### config.mk
export PLATFORM = ihp-sg13g2
export DESIGN_NAME = mem_unit
export DESIGN_NICKNAME = d
export VERILOG_FILES = /design/src/rtl/mem_unit.sv
export SDC_FILE = /design/constraint.sdc
export NUM_CORES = 1
export LEC_CHECK = 0
export BUFFER_PORTS_ARGS = -buffer_cell sg13g2_buf_2
export CORE_MARGIN = 20
export CORE_UTILIZATION = 52
export CTS_CLUSTER_DIAMETER = 60
export DETAILED_ROUTE_END_ITERATION = 8
export PLACE_DENSITY = 0.89
export SLEW_MARGIN = 20
export SYNTH_ARGS = -nofsm -noshare
export SYNTH_HDL_FRONTEND = slang
export SYNTH_SLANG_ARGS = --single-unit
### constraint.sdc
create_clock -name clk -period 1.67 [get_ports clk]
set_input_delay 0.334 -clock clk [delete_from_list [all_inputs] [get_ports clk]]
set_output_delay 0.334 -clock clk [all_outputs]
set_load 0.02 [all_outputs]
### src/rtl/mem_unit.sv
// Memory responder for the thread unit interface: decodes the control word, steers
// byte/half/word data onto a word-addressed bus and splits word-crossing accesses.
package types_pkg;
    typedef logic [31:0] word_t;
    typedef enum logic [1:0] {
        UNIT_SEL_NONE,
        UNIT_SEL_ALU,
        UNIT_SEL_MEM,
        UNIT_SEL_CSR
    } unit_sel_t;

    localparam word_t MEM_CTRL_LB = 32'd1;
    localparam word_t MEM_CTRL_LH = 32'd2;
    localparam word_t MEM_CTRL_LW = 32'd3;
    localparam word_t MEM_CTRL_SB = 32'd4;
    localparam word_t MEM_CTRL_SH = 32'd5;
    localparam word_t MEM_CTRL_SW = 32'd6;
endpackage

module mem_unit
    import types_pkg::*;
#(
    parameter int unsigned BUS_AW   = 30,
    parameter bit          SPLIT_EN = 1'b1
) (
    input  logic              clk,
    input  logic              rst,
    input  unit_sel_t         unit_sel,
    input  word_t             unit_in [3],
    output word_t             unit_out,
    output logic              unit_ready,
    output logic              bus_req,
    output logic              bus_we,
    output logic [BUS_AW-1:0] bus_addr,
    output logic [3:0]        bus_be,
    output logic [31:0]       bus_wdata,
    input  logic              bus_ack,
    input  logic [31:0]       bus_rdata
);

    typedef enum logic [1:0] {IDLE, ACC0, ACC1, DONE} state_t;

    state_t            state, state_n;
    word_t             ctrl_q, addr_q, data_q;
    word_t             ctrl_n, addr_n, data_n;
    logic [31:0]       rdata0_q, rdata0_n;
    logic              req_n, we_n;
    logic [BUS_AW-1:0] baddr_n;
    logic [3:0]        be_n;
    logic [31:0]       wdata_n;
    word_t             out_n;

    // In IDLE the live inputs feed the steering logic so word 0 can be issued next cycle.
    word_t             src_ctrl, src_addr, src_data;
    logic              dec_valid, dec_we;
    logic [3:0]        dec_mask;
    logic [1:0]        off;
    logic [4:0]        shamt;
    logic [63:0]       lanes;
    logic [7:0]        en;
    logic              split;
    logic [BUS_AW-1:0] word0, word1;
    logic [31:0]       rd_bits;
    logic [63:0]       rd_wide;
    logic [31:0]       rd_val;

    assign src_ctrl = (state == IDLE) ? unit_in[0] : ctrl_q;
    assign src_addr = (state == IDLE) ? unit_in[1] : addr_q;
    assign src_data = (state == IDLE) ? unit_in[2] : data_q;

    always_comb begin
        dec_valid = 1'b1;
        dec_we    = 1'b0;
        dec_mask  = 4'b0000;
        case (src_ctrl)
            MEM_CTRL_LB: dec_mask = 4'b0001;
            MEM_CTRL_LH: dec_mask = 4'b0011;
            MEM_CTRL_LW: dec_mask = 4'b1111;
            MEM_CTRL_SB: begin dec_mask = 4'b0001; dec_we = 1'b1; end
            MEM_CTRL_SH: begin dec_mask = 4'b0011; dec_we = 1'b1; end
            MEM_CTRL_SW: begin dec_mask = 4'b1111; dec_we = 1'b1; end
            default:     dec_valid = 1'b0;
        endcase
    end

    assign off     = SPLIT_EN ? src_addr[1:0] : 2'b00;
    assign shamt   = {off, 3'b000};
    assign lanes   = {32'b0, src_data} << shamt;
    assign en      = {4'b0000, dec_mask} << off;
    assign split   = |en[7:4];
    assign word0   = src_addr[BUS_AW+1:2];
    assign word1   = word0 + BUS_AW'(1);
    assign rd_bits = {{8{dec_mask[3]}}, {8{dec_mask[2]}}, {8{dec_mask[1]}}, {8{dec_mask[0]}}};
    assign rd_wide = (state == ACC1) ? {bus_rdata, rdata0_q} : {32'b0, bus_rdata};
    assign rd_val  = 32'(rd_wide >> shamt) & rd_bits;

    assign unit_ready = ((state == IDLE) && (unit_sel != UNIT_SEL_MEM)) || (state == DONE);

    always_comb begin
        state_n  = state;
        ctrl_n   = ctrl_q;
        addr_n   = addr_q;
        data_n   = data_q;
        rdata0_n = rdata0_q;
        req_n    = bus_req;
        we_n     = bus_we;
        baddr_n  = bus_addr;
        be_n     = bus_be;
        wdata_n  = bus_wdata;
        out_n    = unit_out;
        case (state)
            IDLE: begin
                if (unit_sel == UNIT_SEL_MEM) begin
                    ctrl_n = unit_in[0];
                    addr_n = unit_in[1];
                    data_n = unit_in[2];
                    if (dec_valid) begin
                        state_n = ACC0;
                        req_n   = 1'b1;
                        we_n    = dec_we;
                        baddr_n = word0;
                        be_n    = dec_we ? en[3:0] : 4'hF;
                        wdata_n = dec_we ? lanes[31:0] : 32'b0;
                    end else begin
                        state_n = DONE;
                        out_n   = '0;
                    end
                end
            end
            ACC0: begin
                if (bus_ack) begin
                    rdata0_n = bus_rdata;
                    if (split) begin
                        state_n = ACC1;
                        baddr_n = word1;
                        be_n    = dec_we ? en[7:4] : 4'hF;
                        wdata_n = dec_we ? lanes[63:32] : 32'b0;
                    end else begin
                        state_n = DONE;
                        req_n   = 1'b0;
                        out_n   = dec_we ? '0 : rd_val;
                    end
                end
            end
            ACC1: begin
                if (bus_ack) begin
                    state_n = DONE;
                    req_n   = 1'b0;
                    out_n   = dec_we ? '0 : rd_val;
                end
            end
            DONE: state_n = IDLE;
            default: state_n = IDLE;
        endcase
    end

    always_ff @(posedge clk or negedge rst) begin
        if (!rst) begin
            state     <= IDLE;
            ctrl_q    <= '0;
            addr_q    <= '0;
            data_q    <= '0;
            rdata0_q  <= '0;
            bus_req   <= 1'b0;
            bus_we    <= 1'b0;
            bus_addr  <= '0;
            bus_be    <= '0;
            bus_wdata <= '0;
            unit_out  <= '0;
        end else begin
            state     <= state_n;
            ctrl_q    <= ctrl_n;
            addr_q    <= addr_n;
            data_q    <= data_n;
            rdata0_q  <= rdata0_n;
            bus_req   <= req_n;
            bus_we    <= we_n;
            bus_addr  <= baddr_n;
            bus_be    <= be_n;
            bus_wdata <= wdata_n;
            unit_out  <= out_n;
        end
    end

endmodule

# Word level (Yosys, flattened, before mapping)
# Index checks and enable logic that the tools add are counted.
# word_totals
ff_bits,230
inputBits,133
out_inout_bits,101
# op_classes
add_sub_neg,1
eq_ne,18
n_shift,3
n_mux,45
n_bitwise,1
reduce_logical,18
# op_table
operator,n
32-bit 2-to-1 mux,15
30-bit 2-to-1 mux,4
"32-bit by 3-bit == test with 1-bit output, second input constant",3
32-bit case mux with 3 select lines,1
"32-bit by 2-bit == test with 1-bit output, second input constant",2
64-bit 2-to-1 mux,1
32-bit case mux with 2 select lines,1
32-bit by 5-bit << shifter with 64-bit output,1
64-bit by 5-bit right shift with 32-bit output,1
30-bit case mux with 2 select lines,1
32-bit bitwise AND,1
"32-bit by 1-bit == test with 1-bit output, second input constant",1
"30-bit by 1-bit adder with 30-bit output, second input constant",1
4-bit 2-to-1 mux,6
"2-bit != test, second input constant",7
4-bit case mux with 3 select lines,1
6-bit AND reduction,2
1-bit 2-to-1 mux,8
2-bit 2-to-1 mux,4
2-bit case mux with 4 select lines,1
4-bit case mux with 2 select lines,1
4-bit by 2-bit << shifter with 8-bit output,1
"2-bit == test, second input constant",3
3-bit AND reduction,2
14 further kinds,17

# Longest topological paths before layout
# Gate-level depths: netlist of run 1.
# logic_depth
word_depth,10
mapped_depth,13
ltp_nobuf,7

# Worst setup path after synthesis of run 1
# No wires, ideal clock.
# synth_path
kind,register -> register
startpoint,register state[1]
endpoint,register unit_out[21]
setup_time_ns,0.122
t_arrival_ns,1.513
t_required_ns,1.548
slack_ns,0.035
stages_incl_launch_ff,13
period_less_slack_ns,1.635
cell_sequence,dfrbpq_1 buf_8 or2_1 buf_8 buf_8 mux2_1 buf_1 buf_2 buf_1 mux2_1 a22oi_1 nor3_1 mux2_1
# synth_between
elab_chain_cells,10
elab_cells_between_ends,36
classes_between,13 x eq/ne; 2 x shift; 11 x mux; 1 x bitwise; 9 x reduce/logical
# synth_lines
item,line,source
start: declaration,43,"state_t state, state_n;"
start signal: assignment,171,state <= state_n;
"parallel branches: the longest is 10 deep, another holds 32-bit 2-to-1 mux",-,
end signal: assignment,181,unit_out <= out_n;
end: declaration,30,"output word_t unit_out,"
# Several ways; the timed one is not identified. The select of a mux whose other input is x is not followed.
# A chain may end at the register's enable or synchronous reset.

# Worst setup path after layout of run 1
# layout_path
startpoint,register state[1]
endpoint,register unit_out[11]
# Same word-level chain as after synthesis.

==> impl_summary.txt, run 1 <==
----------------------------------------------------
[Run status]
  Result of the run ... complete, but fails checks
  Violations in the final reports ... negative setup slack

[STA]
  Period Utilization, post-route ... 106%
  Minimum clock period ... roughly 1.8 ns
  Final hold violation count ... 0
  Final critical-path setup slack ... -0.106 ns
  Worst max-slew margin expressed relative to the limit ... about nine tenths
  Setup TNS ... -8.12 ns
  Worst clock skew on the final layout ... around 0.016 ns
  Actual transition at the worst max-transition pin ... roughly 0.24 ns
  Unrepaired setup endpoints after global routing ... yes
  Worst hold slack ... 0.227 ns
  Number of max-fanout violations in the final report ... 0
  Achievable frequency ... between 500 and 600 MHz
  Number of slew-limit violations in the final report ... 0
  Total of endpoints with negative setup slack in the final report ... slightly below 100

[Hold path]
  Class of the most critical hold timing path ... in2reg

[Critical path]
  Dominant delay contributor by cell family on the critical path ... buffers and inverters
  Worst path required time ... ~1.9 ns
  Largest stage delay on the critical path ... approximately 0.2 ns
  Critical-path maximum fanout ... 8
  Category of the most critical setup path ... reg2reg
  Cell Chain, Critical Path ... buf_8, nor4_2, nand4_1, buf_1, nor2_2, buf_8, o21ai_1, buf_2, nand2b_1, and3_1, buf_8, buf_8, mux2_1
  Endpoint class of the critical path ... flop
  Max stage delay cell, worst path ... sg13g2_dfrbpq_2
  Total buffers and inverters traversed by the critical path ... 6
  Worst endpoint data arrival time ... roughly 2 ns
  Startpoint kind of the worst setup timing path ... flop
  Most prevalent standard cell on the critical path ... sg13g2_buf_8

[Synthesis]
  Predominant post-synthesis flop cell ... sg13g2_dfrbpq_1
  Commonest cells post-synth ... sg13g2_mux2_1 (364), sg13g2_dfrbpq_1 (230), sg13g2_nand2_1 (89)
  Library cells used by synthesis ... 33
  Number of synthesis warnings ... 1
  Cell count after synthesis ... ~1200
  Avg Inst Size Synth ... 19.7 µm²
  Total standard cell area after synthesis ... roughly 24000 µm²
  Nets in the synthesized netlist ... about 1400
  Area contributors post-synth ... sg13g2_dfrbpq_1 (47%), sg13g2_mux2_1 (28%), sg13g2_nand2_1 (2.7%)
  Most area-hungry cell type in the Yosys netlist ... sg13g2_dfrbpq_1
  Fraction of the yosys area taken by sequential cells ... a little under half
  Top-count cell post-synth ... sg13g2_mux2_1
  Post-synthesis register bit count ... 230
  Area fraction of the dominant cell type after synthesis ... between 40% and 50%

[Finish]
  Layout overhead on the synthesized area ... 30.6%
  Fillers ... between 1500 and 2000
  Final cell area excluding filler cells ... roughly 31000 µm²
  Total inserted antenna cells ... 0
  Layout Nets ... between 1500 and 2000
  Fraction of layout cells with a size suffix above 1 ... ~25%

[Placement]
  IO buf count ... about 230
  Final RePlAce weighted congestion ... about 0.56
  Placed wire-length estimate ... 44.9 mm
  Setup slack at placement ... -0.430 ns
  Cell Area, Placed ... between 20000 and 30000 µm²

[Clock tree]
  TritonCTS buffer count ... between 40 and 50
  Clock root buffer master ... sg13g2_buf_8
  Sinks on Clock Net ... 230
  Clock tree from TritonCTS ... built
  Latest clock arrival within the worst-skew pair ... roughly 0.31 ns
  Max Root-Sink Buffers ... 3
  CTS H-Tree Depth ... 3
  Number of buffers inserted for hold repair after clock tree synthesis ... 0
  Clock-pin slew of the registers on the worst-case setup and hold paths ... 0.03 ns

[Drt]
  Vias ... between 10000 and 15000
  Final WL ... approximately 57 mm
  DRT antenna net count ... 0
  Top Metal Used ... Metal5
  Residual DRC count ... 0
  Wirelength per Cell ... between 30 and 40 µm
  Wire length the detailed router placed on Metal2 ... ~30 mm
  Via density ... about 6.5
  Initial detailed-routing violation count ... between 800 and 900
  Initial DRT Pass Iterations ... 5
  Total length of routed Metal4 wires ... 2.55 mm
  WL Metal3 ... approximately 24 mm

[Die]
  Die Y ... approximately 250 µm
  Site row count ... 56
  Initial Util ... between 50% and 60%
  Floorplan die area ... about 65000 µm²
  Number of primary I/O pins ... between 200 and 250
  Die span in x ... 255 µm
  Area of the core region ... 45400 µm²
  Number of well taps ... 0

[GRT]
  First-pass GRT wire length ... 85.5 mm
  Number of global-route vias before repair ... between 10000 and 15000
  Overall overflow remaining after global route ... 0
  Largest net degree at the start of global routing ... 9
  Overall fraction of global-route tracks in use ... 11.3%
  Initial antenna violation count ... 0

[Power and ir drop]
  Static Leakage ... 1180 nW
  Maximum vdd ir drop ... approximately 23000 µV
  Power density relative to cell area ... slightly below 900 nW/µm²

[Job]
  Maxcap violations ... 0

----------------------------------------------------
-- layer usage --
layer / vias up / GRT usage, %
Metal1: 5607 / -
Metal2: 5368 / 28.8
Metal3: 417 / 17.3
Metal4: 8 / 0.435
Metal5: - / 0
-- cells in the final DEF (no fill, tap or decap), types with 38 or more instances in the layout --
cell type,synthesis,routed
sg13g2_nor2_1,43,38
sg13g2_nand3_1,43,43
sg13g2_buf_1,69,212
sg13g2_a22oi_1,46,46
sg13g2_buf_8,8,50
sg13g2_dfrbpq_1,230,229
sg13g2_o21ai_1,44,44
sg13g2_buf_2,21,277
sg13g2_mux2_1,364,363
sg13g2_buf_16,1,58
sg13g2_and2_1,54,54
sg13g2_nand2_1,89,88
sg13g2_a21oi_1,48,46
-- stage by stage --
step | power, mW | utilization [%] | std cells
after detailed placement | 21.1 | 62.1 | 1655
after global routing | 29.1 | 69.0 | 1743
after CTS | 27.7 | 68.4 | 1739
final | 28.0 | 69.0 | 1743
after global placement | 20.7 | 62.1 | 1653
after floorplan | 17.7 | - | 1219
-- worst paths after layout --
check                           slack, ns                  endpoint                  start  cells after the start
worst max-delay path                -0.11  unit_out[11]$_DFFE_PN0P_   state[1]$_DFFE_PN0P_                     13
worst min-delay path                 0.23     data_q[2]$_DFFE_PN0P_             unit_in[2]                      2
worst max register to register      -0.11  unit_out[11]$_DFFE_PN0P_   state[1]$_DFFE_PN0P_                     13
worst min register to register       0.29     addr_q[1]$_DFFE_PN0P_  addr_q[1]$_DFFE_PN0P_                      2
max in group asynchronous            0.82   bus_addr[7]$_DFFE_PN0P_                    rst                      3
min in group asynchronous            0.40    addr_q[30]$_DFFE_PN0P_                    rst                      2
-- report_power, final --
group	switching, mW	internal [mW]
Combinational	4.73	6.16
Clock	1.88	4.19
Sequential	0.911	10.1
Total	7.52	20.5
-- registers in the layout, indices dropped and copies added, names as in the netlist --
| signal | count |
|---|---|
| addr_q | 32 |
| bus_wdata | 32 |
| ctrl_q | 32 |
| data_q | 32 |
| rdata0_q | 32 |
| unit_out | 32 |
| bus_addr | 30 |
| bus_be | 4 |
| state | 2 |
| bus_req | 1 |
| bus_we | 1 |
-- timing repair --
action,CTS,global route
setup buffers,25,6
pin swaps,16,10
endpoints found under the setup margin,101,108
resized for setup,41,24
-- cells by family (layout without fill, tap and decap cells) --
group | count (synthesis) | in the layout | share of synthesized area [%]
DFF | 230 | 230 | 47.0
buffers and inverters | 114 | 638 | 4.31
xor gates and xnor gates | 31 | 31 | 1.88
AOI/OAI and AO/OA | 153 | 153 | 6.38
muxes | 372 | 372 | 28.8
and+or+nand+nor | 319 | 319 | 11.7
-- cell type report --
type                    count  area (µm²)  area share, %
clock buffers              54        2190           6.98
flip-flops and latches    230       11300           36.0
multi-input cells         875       11800           37.6
clock inverters             9        74.4          0.237
inverters                  12        65.3          0.209
repair buffers            563        5960           19.0
Note: power is estimated with default switching activity, not from simulation.
==> run 2, diff against run 1 <==
ABC_AREA = 1   (was unset)
==> impl_summary.txt, run 2 <==
----------------------------------------------------
[Finish]
  Fillers ... roughly 1700
  Layout Nets ... 2466
  Non-filler cells, final ... 2350
  Share of the core filled with cells ... 73.2%
  Fraction of layout cells with a size suffix above 1 ... between 20% and 30%
  Total inserted antenna cells ... 0
  Most frequent cells in the layout ... sg13g2_buf_2 (298), sg13g2_nand2_1 (283), sg13g2_buf_1 (268)
  Layout overhead on the synthesized area ... 38.6%
  Most frequent standard cell in the layout excluding fill and tap cells ... sg13g2_buf_2

[Drt]
  DRT antenna net count ... 0
  Vias ... approximately 16000
  Residual DRC count ... 0
  Final WL ... 76.6 mm
  Wirelength per Cell ... between 30 and 40 µm
  Initial DRT Pass Iterations ... 5
  Initial detailed-routing violation count ... about 1800
  Via density ... roughly 6.7

[STA]
  Minimum clock period ... roughly 2.1 ns
  Total of endpoints with negative setup slack in the final report ... roughly 100
  Final hold violation count ... 0
  Unrepaired setup endpoints after global routing ... yes
  Worst clock skew on the final layout ... ~0.013 ns
  Final critical-path setup slack ... -0.399 ns
  Worst hold slack ... between 0.15 and 0.2 ns
  Worst max-slew margin expressed relative to the limit ... approximately 90%
  Actual transition at the worst max-transition pin ... 0.293 ns
  Number of slew-limit violations in the final report ... 0
  Period Utilization, post-route ... 124%
  Achievable frequency ... between 400 and 500 MHz
  Number of max-fanout violations in the final report ... 0

[Die]
  Initial Util ... a little over half
  Number of primary I/O pins ... between 200 and 250
  Die span in x ... about 250 µm
  Die Y ... between 200 and 300 µm
  Site row count ... 56
  Area of the core region ... roughly 45000 µm²
  Floorplan die area ... about 65000 µm²
  Number of well taps ... 0

[Critical path]
  Worst path required time ... approximately 1.9 ns
  Category of the most critical setup path ... reg2reg
  Worst reg2reg startpoint ... state[0]$_DFFE_PN0P_
  Startpoint kind of the worst setup timing path ... flop
  Critical-path maximum fanout ... 8
  Reg-to-reg slack, setup ... -0.40 ns
  Worst endpoint data arrival time ... 2.25 ns
  Depth of the worst register-to-register path ... 16
  Endpoint class of the critical path ... flop
  Terminus of the critical flop-to-flop path ... bus_addr[21]$_DFFE_PN0P_

[Synthesis]
  Top-count cell post-synth ... sg13g2_nand2_1
  Post-synthesis register bit count ... 230
  Library cells used by synthesis ... 30
  Nets in the synthesized netlist ... approximately 1900
  Predominant post-synthesis flop cell ... sg13g2_dfrbpq_1
  Area fraction of the dominant cell type after synthesis ... roughly 47%
  Fraction of the yosys area taken by sequential cells ... 47.0%
  Cell count after synthesis ... about 1700
  Area contributors post-synth ... sg13g2_dfrbpq_1 (47%), sg13g2_nand2_1 (14%), sg13g2_a21oi_1 (7.3%)
  Total standard cell area after synthesis ... ~24000 µm²
  Commonest cells post-synth ... sg13g2_nand2_1 (457), sg13g2_dfrbpq_1 (230), sg13g2_nor2_1 (196)
  Avg Inst Size Synth ... between 10 and 15 µm²
  Most area-hungry cell type in the Yosys netlist ... sg13g2_dfrbpq_1
  Number of synthesis warnings ... 1

[GRT]
  Largest net degree at the start of global routing ... 9
  Overall overflow remaining after global route ... 0
  Initial antenna violation count ... 0
  Number of global-route vias before repair ... ~14000
  Overall fraction of global-route tracks in use ... between 10% and 20%
  First-pass GRT wire length ... 101 mm

[Hold path]
  Worst hold endpoint ... addr_q[8]$_DFFE_PN0P_
  Hold Path Cell Cnt ... 3
  Source of the worst hold timing path ... unit_in[40]
  Class of the most critical hold timing path ... in2reg

[Clock tree]
  Number of buffers inserted for hold repair after clock tree synthesis ... 0
  CTS H-Tree Depth ... 3
  Max Root-Sink Buffers ... 3
  TritonCTS buffer count ... between 40 and 50
  Sinks on Clock Net ... 230
  Clock root buffer master ... sg13g2_buf_8
  Clock tree from TritonCTS ... built
  Clock-pin slew of the registers on the worst-case setup and hold paths ... approximately 0.03 ns
  Latest clock arrival within the worst-skew pair ... 0.31 ns

[Run status]
  Result of the run ... complete, but fails checks
  Violations in the final reports ... negative setup slack

[Placement]
  IO buf count ... between 200 and 250
  Placed wire-length estimate ... 50.4 mm
  Number of placed instances with taps included ... between 2000 and 2500
  Final RePlAce weighted congestion ... 0.594
  Setup slack at placement ... -0.302 ns

[Power and ir drop]
  Power density relative to cell area ... 890 nW/µm²
  Total chip power ... just under 30 mW
  Maximum vdd ir drop ... 16900 µV
  Static Leakage ... 1110 nW

[Job]
  Maxcap violations ... 0

----------------------------------------------------
[run 2: logic make-up (layout without fill, tap and decap cells)]
group,count (synthesis),in the layout,synth area share [%]
compound gates,394,394,15.1
xor+xnor,21,21,1.27
buf+inv,229,834,6.91
flops,230,230,47.0
mux,40,40,3.03
simple gates,831,831,26.7
[run 2: worst max path at each step]
stage                    startpoint  slack (ns)  depth (start not counted)                         to
4_1_cts        state[0]$_DFFE_PN0P_       -0.14                         16  bus_wdata[10]$_DFFE_PN0P_
2_1_floorplan  state[0]$_DFFE_PN0P_       -0.02                         14   bus_addr[24]$_DFFE_PN0P_
6_report       state[0]$_DFFE_PN0P_       -0.40                         16   bus_addr[21]$_DFFE_PN0P_
3_5_place_dp            unit_in[86]       -0.30                         18  bus_wdata[26]$_DFFE_PN0P_
5_1_grt        state[0]$_DFFE_PN0P_       -0.47                         18   bus_addr[21]$_DFFE_PN0P_
3_3_place_gp            unit_in[93]       -0.24                         18   bus_addr[24]$_DFFE_PN0P_
[run 2: worst max-delay path, stage by stage (launching register included)]
cell	delay [ns]
sg13g2_dfrbpq_2	0.21
sg13g2_nor2_2	0.06
sg13g2_buf_8	0.09
sg13g2_buf_8	0.09
sg13g2_buf_1	0.13
sg13g2_nor2b_1	0.14
sg13g2_a21oi_2	0.08
sg13g2_nor2_2	0.10
sg13g2_nand2_2	0.09
sg13g2_nor2_2	0.09
sg13g2_nand3_1	0.17
sg13g2_nor3_2	0.20
sg13g2_buf_2	0.16
sg13g2_nand2_1	0.07
sg13g2_a22oi_1	0.10
sg13g2_nand2_1	0.11
sg13g2_nand2_1	0.05
[run 2: repair_timing]
item                       CTS  global route
resized for setup          135           237
gates cloned                 0             0
pin swaps                   40            56
setup endpoints to repair  117           177
setup buffers               19            24
[run 2: where the power goes]
| part | total [mW] | internal [mW] | switching (mW) |
|---|---|---|---|
| combinational | 12.7 | 5.43 | 7.26 |
| clock | 6.12 | 4.18 | 1.93 |
| sequential | 10.8 | 9.98 | 0.783 |
[run 2: final cells by class]
class	instances	area, µm²	share of cell area [%]
Clock buffer	54	2190	6.58
Clock inverter	7	50.8	0.153
Inverter	116	664	2.00
Multi-Input combinational cell	1286	11900	35.7
Sequential cell	230	11300	33.9
Timing Repair Buffer	657	7190	21.6
[run 2: routing by layer]
layer | vias to the layer above | wire length, µm | part of all wire (%) | global-route usage [%]
Metal1 | 6993 | - | - | -
Metal2 | 7313 | 37000 | 48 | 36.3
Metal3 | 1423 | 28100 | 37 | 17.5
Metal4 | 37 | 11400 | 15 | 1.87
Metal5 | - | 195 | 0.25 | 0.0636
[run 2: metrics by stage]
step                cell area, µm²  TNS [ns]
CTS                          31800     -9.57
finish                       33200    -25.93
floorplan                    24000   -0.0246
global route                 33200    -39.59
detailed placement           28600    -24.96
global placement             28600    -19.14
==> run 3, diff against run 2 <==
CORE_UTILIZATION = 45   (was 52)
PLACE_DENSITY = 0.79   (was 0.89)
==> impl_summary.txt, run 3 (synthesis results as in run 2) <==
----------------------------------------------------
[Run status]
  Result of the run ... complete, but fails checks
  Violations in the final reports ... negative setup slack

[STA]
  Setup TNS ... -10.19 ns
  Actual transition at the worst max-transition pin ... approximately 0.26 ns
  Number of max-fanout violations in the final report ... 0
  Unrepaired setup endpoints after global routing ... yes
  Minimum clock period ... between 1.5 and 2 ns
  Number of slew-limit violations in the final report ... 0
  Final hold violation count ... 0
  Period Utilization, post-route ... 115%
  Worst clock skew on the final layout ... 0.0102 ns
  Final critical-path setup slack ... -0.243 ns
  Total of endpoints with negative setup slack in the final report ... 98
  Worst max-slew margin expressed relative to the limit ... 89.5%
  Achievable frequency ... 523 MHz

[Drt]
  Initial detailed-routing violation count ... between 700 and 800
  Residual DRC count ... 0
  Wirelength per Cell ... between 20 and 30 µm
  Final WL ... roughly 63 mm
  Initial DRT Pass Iterations ... 5
  Via density ... 5.89
  DRT antenna net count ... 0
  Vias ... approximately 14000

[Clock tree]
  Latest clock arrival within the worst-skew pair ... around 0.30 ns
  CTS H-Tree Depth ... 3
  Sinks on Clock Net ... 230
  Max Root-Sink Buffers ... 3
  Clock-pin slew of the registers on the worst-case setup and hold paths ... 0.03 ns
  Number of buffers inserted for hold repair after clock tree synthesis ... 0
  Clock tree from TritonCTS ... built
  TritonCTS buffer count ... between 40 and 50
  Clock root buffer master ... sg13g2_buf_8

[GRT]
  Metal2 Resource Use GR ... about 27%
  Overall fraction of global-route tracks in use ... around 11%
  Initial antenna violation count ... 0
  Global routing usage on Metal3 ... 17.2%
  Number of global-route vias before repair ... about 14000
  Top Usage Layer GRT ... Metal2
  Global routing usage on Metal4 ... less than 1%
  Largest net degree at the start of global routing ... 9
  First-pass GRT wire length ... about 94 mm
  Overall overflow remaining after global route ... 0

[Critical path]
  Max stage delay cell, worst path ... sg13g2_dfrbpq_2
  Largest stage delay on the critical path ... approximately 0.19 ns
  Terminus of the critical flop-to-flop path ... bus_addr[18]$_DFFE_PN0P_
  Worst reg2reg startpoint ... state[0]$_DFFE_PN0P_
  Depth of the worst register-to-register path ... 17
  Capture point of the worst path ... bus_addr[18]$_DFFE_PN0P_
  Critical-path maximum fanout ... 6
  Worst endpoint data arrival time ... 2.10 ns
  Category of the most critical setup path ... reg2reg
  Startpoint kind of the worst setup timing path ... flop
  Startpoint of the most critical setup path ... state[0]$_DFFE_PN0P_
  Cell Chain, Critical Path ... nor2_2, buf_8, buf_8, buf_8, nand2_1, o21ai_1, nor2b_2, nand2_2, nor2_2, nand3_1, buf_1, buf_1, nor2_2, nand2_1, a21oi_1, nand2_2, nand2_1
  Worst path required time ... roughly 1.9 ns
  Reg-to-reg slack, setup ... -0.24 ns
  Endpoint class of the critical path ... flop

[Power and ir drop]
  Maximum vdd ir drop ... 13800 µV
  Switching share of total power ... 31.2%
  Power density relative to cell area ... about 860 nW/µm²
  Clock network fraction of total power ... between 20% and 30%
  Proportion of power drawn by flip-flops and latches ... between 30% and 40%
  Total chip power ... roughly 28 mW
  Internal power of the cells ... approximately 19 mW
  Net switching power ... roughly 8.7 mW
  Static Leakage ... between 1000 and 1500 nW
  Fraction of power consumed by combinational cells ... 40.2%

[Die]
  Die Y ... 271 µm
  Area of the core region ... approximately 52000 µm²
  Initial Util ... 45.9%
  Number of well taps ... 0
  Site row count ... 60
  Floorplan die area ... about 73000 µm²
  Die span in x ... 271 µm
  Number of primary I/O pins ... ~230

[Placement]
  Cell Area, Placed ... 28600 µm²
  Final RePlAce weighted congestion ... 0.553
  IO buf count ... 233
  Setup slack at placement ... -0.521 ns
  Placed wire-length estimate ... 49.6 mm

[Finish]
  Share of the core filled with cells ... 62.0%
  Layout Nets ... 2465
  Most frequent cells in the layout ... sg13g2_nand2_1 (358), sg13g2_buf_2 (298), sg13g2_buf_1 (279)
  Final cell area excluding filler cells ... roughly 32000 µm²
  Most frequent standard cell in the layout excluding fill and tap cells ... sg13g2_nand2_1
  Fraction of layout cells with a size suffix above 1 ... 24.8%
  Total inserted antenna cells ... 0
  Layout overhead on the synthesized area ... 35.1%
  Fillers ... between 2000 and 3000

[Hold path]
  Class of the most critical hold timing path ... in2reg
  Source of the worst hold timing path ... unit_in[41]

[Job]
  Maxcap violations ... 0

----------------------------------------------------
run 3: final cells by class:
cell class	count	area, µm²	share of cell area (%)
Sequential cell	230	11300	34.8
Timing Repair Buffer	655	6670	20.6
Clock inverter	7	52.6	0.162
Clock buffer	56	2240	6.90
Multi-Input combinational cell	1286	11500	35.6
Inverter	116	637	1.97
run 3: power groups by stage:
stage | Sequential (mW) | Combinational, mW | Clock (mW)
after global routing | 10.7 | 12.2 | 6.39
after CTS | 10.6 | 10.8 | 6.18
after global placement | 10.5 | 9.39 | 0
after detailed placement | 10.6 | 9.69 | 0
after floorplan | 10.6 | 5.86 | 0
final | 10.6 | 11.2 | 6.17
run 3: layer usage:
layer,vias up,wire length (µm)
Metal4,7,2880
Metal3,473,27500
Metal2,6370,32200
Metal5,-,23
Metal1,6990,-
run 3: metrics by stage:
| stage | hold WS (ns) | instances |
|---|---|---|
| finish | 0.203 | 2350 |
| global route | 0.174 | 2350 |
| CTS | 0.166 | 2342 |
| detailed placement | 0.276 | 2254 |
| global placement | 0.276 | 2252 |
| floorplan | 0.268 | 1745 |
run 3: worst min path at each step:
stage	end	slack (ns)	cells after the start
2_1_floorplan	rdata0_q[10]$_DFFE_PN0P_	0.27	2
3_5_place_dp	bus_wdata[26]$_DFFE_PN0P_	0.28	2
6_report	addr_q[9]$_DFFE_PN0P_	0.20	3
5_1_grt	addr_q[9]$_DFFE_PN0P_	0.17	3
3_3_place_gp	bus_wdata[26]$_DFFE_PN0P_	0.28	2
4_1_cts	addr_q[9]$_DFFE_PN0P_	0.17	3
run 3: critical path, delay by kind of cell (launching register included):
kind,cells,cell delay (ns)
flops,1,0.19
simple gates,10,0.92
compound gates,2,0.16
buf+inv,5,0.50
run 3: repair_timing:
action | in CTS | in global routing
setup endpoints to repair | 155 | 166
setup buffers | 30 | 9
resized for setup | 180 | 53
pin swaps | 32 | 30
